`src/rtl/screen_fill_ctrl.sv`:
```
// -----------------------------------------------------------------------------
// screen_fill_ctrl
//
// Owns the single write port of the frame_buffer screen RAM and shares it
// between two requesters:
//   - Hack CPU screen writes, which always win and are never dropped;
//   - a built-in fill engine that sweeps every screen word with one pattern
//     (for example, clear-to-black).
//
// Every output is registered. A request sampled at edge N is visible on fb_*
// after edge N. CPU writes have priority over the fill engine. While a CPU
// write is in progress the fill engine stalls and holds its address counter,
// so a fill lasts exactly WORDS cycles plus one cycle per CPU write made
// during the fill.
//
// Parameters
//   ADDR_WIDTH      width of a screen word address
//   DATA_WIDTH      width of a screen word (16 pixels)
//   WORDS           number of words swept by a fill (last address is WORDS-1)
//   SYNC_TO_VBLANK  1: a fill waits for vblank before it starts; 0: a fill
//                   starts immediately
//
// Ports
//   clk           in   system clock
//   reset         in   asynchronous, active-high reset
//   cpu_address   in   CPU screen word address
//   cpu_data      in   CPU write data
//   cpu_load      in   CPU write strobe, one word per cycle
//   fill_start    in   fill request (level, sampled in IDLE only)
//   fill_abort    in   cancels a pending or running fill
//   fill_pattern  in   fill word, latched when fill_start is accepted
//   vblank        in   high outside the visible VGA area
//   fb_address    out  frame_buffer write_address
//   fb_data       out  frame_buffer data_in
//   fb_load       out  frame_buffer load
//   fill_busy     out  high while a fill is pending or running
//   fill_done     out  one-cycle pulse together with the final fill write
// -----------------------------------------------------------------------------
module screen_fill_ctrl #(
    parameter int ADDR_WIDTH     = 13,
    parameter int DATA_WIDTH     = 16,
    parameter int WORDS          = 8192,
    parameter int SYNC_TO_VBLANK = 1
) (
    input  logic                  clk,
    input  logic                  reset,
    input  logic [ADDR_WIDTH-1:0] cpu_address,
    input  logic [DATA_WIDTH-1:0] cpu_data,
    input  logic                  cpu_load,
    input  logic                  fill_start,
    input  logic                  fill_abort,
    input  logic [DATA_WIDTH-1:0] fill_pattern,
    input  logic                  vblank,
    output logic [ADDR_WIDTH-1:0] fb_address,
    output logic [DATA_WIDTH-1:0] fb_data,
    output logic                  fb_load,
    output logic                  fill_busy,
    output logic                  fill_done
);

    typedef enum logic [1:0] {
        IDLE    = 2'd0,
        WAIT_VB = 2'd1,
        FILL    = 2'd2
    } state_t;

    // The counter carries one extra bit so a sweep of 2^ADDR_WIDTH words
    // never needs to represent a wrapped value.
    localparam logic [ADDR_WIDTH:0] LAST_ADDR = (ADDR_WIDTH + 1)'(WORDS - 1);
    localparam logic [ADDR_WIDTH:0] ADDR_ONE  = (ADDR_WIDTH + 1)'(1);

    state_t                state_reg;
    logic [ADDR_WIDTH:0]   fill_addr_reg;
    logic [DATA_WIDTH-1:0] pattern_reg;

    logic start_ok;
    logic start_now;
    logic fill_write;
    logic fill_last;

    // A request together with an abort is not a request.
    assign start_ok   = fill_start && !fill_abort;
    // Without vblank synchronisation the fill can always begin at once.
    assign start_now  = (SYNC_TO_VBLANK == 0) || vblank;
    // The fill engine only gets the port when the CPU does not want it, and
    // an abort suppresses the write that would otherwise go out this edge.
    assign fill_write = (state_reg == FILL) && !fill_abort && !cpu_load;
    assign fill_last  = (fill_addr_reg == LAST_ADDR);

    always_ff @(posedge clk or posedge reset) begin
        if (reset) begin
            state_reg     <= IDLE;
            fill_addr_reg <= '0;
            pattern_reg   <= '0;
            fb_address    <= '0;
            fb_data       <= '0;
            fb_load       <= 1'b0;
            fill_busy     <= 1'b0;
            fill_done     <= 1'b0;
        end else begin
            fill_done <= 1'b0;

            // Write port arbitration: CPU first, then the sweep, else idle.
            // The address and data hold their values while the port is idle.
            if (cpu_load) begin
                fb_address <= cpu_address;
                fb_data    <= cpu_data;
                fb_load    <= 1'b1;
            end else if (fill_write) begin
                fb_address <= fill_addr_reg[ADDR_WIDTH-1:0];
                fb_data    <= pattern_reg;
                fb_load    <= 1'b1;
            end else begin
                fb_load    <= 1'b0;
            end

            case (state_reg)
                IDLE: begin
                    if (start_ok) begin
                        pattern_reg   <= fill_pattern;
                        fill_addr_reg <= '0;
                        fill_busy     <= 1'b1;
                        state_reg     <= start_now ? FILL : WAIT_VB;
                    end
                end

                WAIT_VB: begin
                    if (fill_abort) begin
                        fill_addr_reg <= '0;
                        fill_busy     <= 1'b0;
                        state_reg     <= IDLE;
                    end else if (vblank) begin
                        state_reg     <= FILL;
                    end
                end

                FILL: begin
                    if (fill_abort) begin
                        fill_addr_reg <= '0;
                        fill_busy     <= 1'b0;
                        state_reg     <= IDLE;
                    end else if (!cpu_load) begin
                        // The counter only advances on edges where the sweep
                        // actually owned the port.
                        if (fill_last) begin
                            fill_addr_reg <= '0;
                            fill_busy     <= 1'b0;
                            fill_done     <= 1'b1;
                            state_reg     <= IDLE;
                        end else begin
                            fill_addr_reg <= fill_addr_reg + ADDR_ONE;
                        end
                    end
                end

                default: begin
                    fill_addr_reg <= '0;
                    fill_busy     <= 1'b0;
                    state_reg     <= IDLE;
                end
            endcase
        end
    end

endmodule

```
`config.mk`:
```
export PLATFORM = ihp-sg13g2
export DESIGN_NAME = screen_fill_ctrl
export DESIGN_NICKNAME = d
export VERILOG_FILES = /design/src/rtl/screen_fill_ctrl.sv
export SDC_FILE = /design/constraint.sdc
export NUM_CORES = 1
export LEC_CHECK = 0
export BUFFER_PORTS_ARGS = -buffer_cell sg13g2_buf_2
export CAP_MARGIN = 10
export CELL_PAD_IN_SITES_DETAIL_PLACEMENT = 2
export CELL_PAD_IN_SITES_GLOBAL_PLACEMENT = 2
export CORE_MARGIN = 18
export CORE_UTILIZATION = 37
export DETAILED_ROUTE_END_ITERATION = 7
export PLACE_DENSITY_LB_ADDON = 0.1
export SKIP_LAST_GASP = 1
export SLEW_MARGIN = 15
export SYNTH_ARGS = -nofsm -noshare
export SYNTH_HDL_FRONTEND = slang
export SYNTH_SLANG_ARGS = --single-unit
```
`constraint.sdc`:
```
create_clock -name clk -period 1.95 [get_ports clk]
set_input_delay 0.2925 -clock clk [delete_from_list [all_inputs] [get_ports clk]]
set_output_delay 0.2925 -clock clk [all_outputs]
set_load 0.03 [all_outputs]
```
==> impl_results.md <==
- Simple-gate area share of the yosys netlist: 10.7%
- Final instance area: 6870 µm²
- Worst-Skew Late Latency: 330 ps
- Peak VDD IR: 5770 µV
- First-pass GRT wire length: 18.2 mm
- Post-CTS Setup Repair Bufs: 0
- Setup slack after layout: 472 ps
- Root buffer cell: buf_4
- CTS tree: built
- Die extent in y: 159 µm
- TritonCTS Buffers: 17
- GRT overflow: 0
- Reg-to-reg slack, setup: 470 ps
- Failing checks: max-fanout violations
- Ys Warns: 1
- Pre-antenna DRT Iters: 4
- Via count: 2,131
- Leakage power: 538 nW
- Multiplexer share of the synthesized area: 26.7%
- Reg-to-Reg End: fill_addr_reg[10]
- Vias per inst: 5.79
- Beginning of the worst hold path: vblank
- Tap Cells: 0
- Pins over their fanout limit: 1
- H-tree depth: 4
- PortBufs: 82
- Final Routed Wirelength: 11.7 mm
- Required time worst endpoint: 2160 ps
- Wire per inst: 31.7 µm
- Worst slew pin tran: 413 ps
- Synthesized instance count: 253
- Vias in the first global route: 2,531
- Hold Path Depth: 2
- Net count after synthesis: 304
- Share of the synthesized area in the top cell type: 55.7%
- Final period util: 75.8%
- Max Cap Viol: 0
- HP Class: input port to register
- Synthesized cell area: 5630 µm²
- Worst hold endpoint: state_reg[0]
- Diodes inserted: 0
- Largest net degree at the start of global routing: 17
- Initial DRC count: 67
- Initial antenna violation count: 0
- Die X: 159 µm
- Top FF cell, synth: dfrbpq_1
- Post-synthesis average cell area: 22.3 µm²
- CTS resizes: 0
- Register area share after synthesis: 55.7%
- Antenna viol nets, final: 0
- Final nets: 421
- Commonest cells post-synth: mux2_1 (83), dfrbpq_1 (64), and2_1 (13), inv_1 (10), nor3_1 (10)
- Combinational family with the most area after synthesis: multiplexers
- RD Place Congestion: 0.495
- Io pins: 83
- TNS Setup: 0 ps
- Placed Area: 6480 µm²
- Clk sink count: 64
- Slew margin rel.: 83.5%
- Die footprint: 25,400 µm²
- Fin util: 46.2%
- Status: complete, but fails checks
- XOR/XNOR Fraction of Synth Area: 0.258%
- Fin. max-slew vios: 0
- #FFs+latches synth: 64
- Syn-to-layout area delta: 22.0%
- Pre-CTS WS: 326 ps
- Final min period: 1480 ps
- CP endpoint kind: register
- Nature of the critical path startpoint: register
- Layout Skew: 2.98 ps
- Pwr dens: 504 nW/µm²
- Setup violators final: 0
- Count leader, synth: mux2_1
- R2R depth: 6
- DP Wirelength: 9.07 mm
- WHS: 94.2 ps
- Initial Util: 37.9%
- Core Region: 14,900 µm²
- DRC viols: 0
- Distinct cell type count after synthesis: 28
- Cell taking the most area after synthesis: dfrbpq_1
- Critical setup path kind: register to register
- Std cell rows: 32
- Layout cell share with drive strength beyond 1: 29.1%
- Worst-path fanout max: 8
- RSZ-0062 raised after global routing: no
- GRT Util Overall: 6.47%
- R2r startpoint: state_reg[1]
- CTS max path bufs: 2
- Clock transition at path regs: 30 ps
- Arr. time, crit path: 1690 ps
- Max Clk Rate: 0.677 GHz
- Area fraction in compound gates after synthesis: 3.13%
- Top cells by area, synth: dfrbpq_1 (56%), mux2_1 (27%), and2_1 (2.1%)
- Final hold vios: 0
- Cts hold-fix bufs: 0
[power by group]
group	switching, mW	internal (mW)
Combinational	0.221	0.237
Sequential	0.0608	1.96
Clock	0.362	0.617
Total	0.644	2.82
[how the worst max path moves through the flow]
stage                 startpoint           endpoint  slack, ps  depth (start not counted)
floorplan                  reset      fb_address[0]        330                          1
global placement      fill_abort   fill_addr_reg[9]        410                          7
detailed placement    fill_abort  fill_addr_reg[10]        330                          7
CTS                 state_reg[1]  fill_addr_reg[10]        430                          6
global route        state_reg[1]  fill_addr_reg[10]        280                          6
finish              state_reg[1]  fill_addr_reg[10]        470                          6
[per-stage QoR]
step	cells	power, mW
after floorplan	253	2.34
after global placement	351	2.49
final	368	3.46
after CTS	368	3.50
after global routing	368	3.60
after detailed placement	351	2.51
[cell usage in the layout (no fill, tap or decap), drive strengths merged]
cell	instances
a21oi	7
buf	129
nand2b	3
dfrbpq	64
nor2	7
a221oi	1
or3	3
a21o	3
nand4	3
nor3	11
xor2	1
and2	13
or2	4
mux2	83
nor4	5
nand3	2
inv	10
nand3b	1
nand2	4
nor2b	8
o21ai	6
[critical path: stages (launching register included)]
cell and delay (ps):
dfrbpq_1 210, buf_1 130, or2_1 170, a221oi_1 390
buf_1 240, nor2b_1 130, mux2_1 100
[logic make-up after synthesis]
logic type             after synthesis
multiplexers                        83
buffers and inverters               24
AO/OA/AOI/OAI                       17
flip-flops                          64
XOR/XNOR                             1
AND/OR/NAND/NOR                     64
[layout make-up]
class                      instances  area [µm²]
fill                             913        7990
sequential                        64        3140
multi-input combinational        165        2300
timing repair buffer             112         989
clock buffer                      17         392
inverter                          10        54.4
[layer usage]
layer   vias to the layer above  routed length [µm]  track usage, %
Metal4                        0                   9               0
Metal5                        -                   0               0
Metal3                        2                4940            9.79
Metal2                      951                6720            17.0
Metal1                     1178                   -               -
Power figures use the tool's default switching activity.
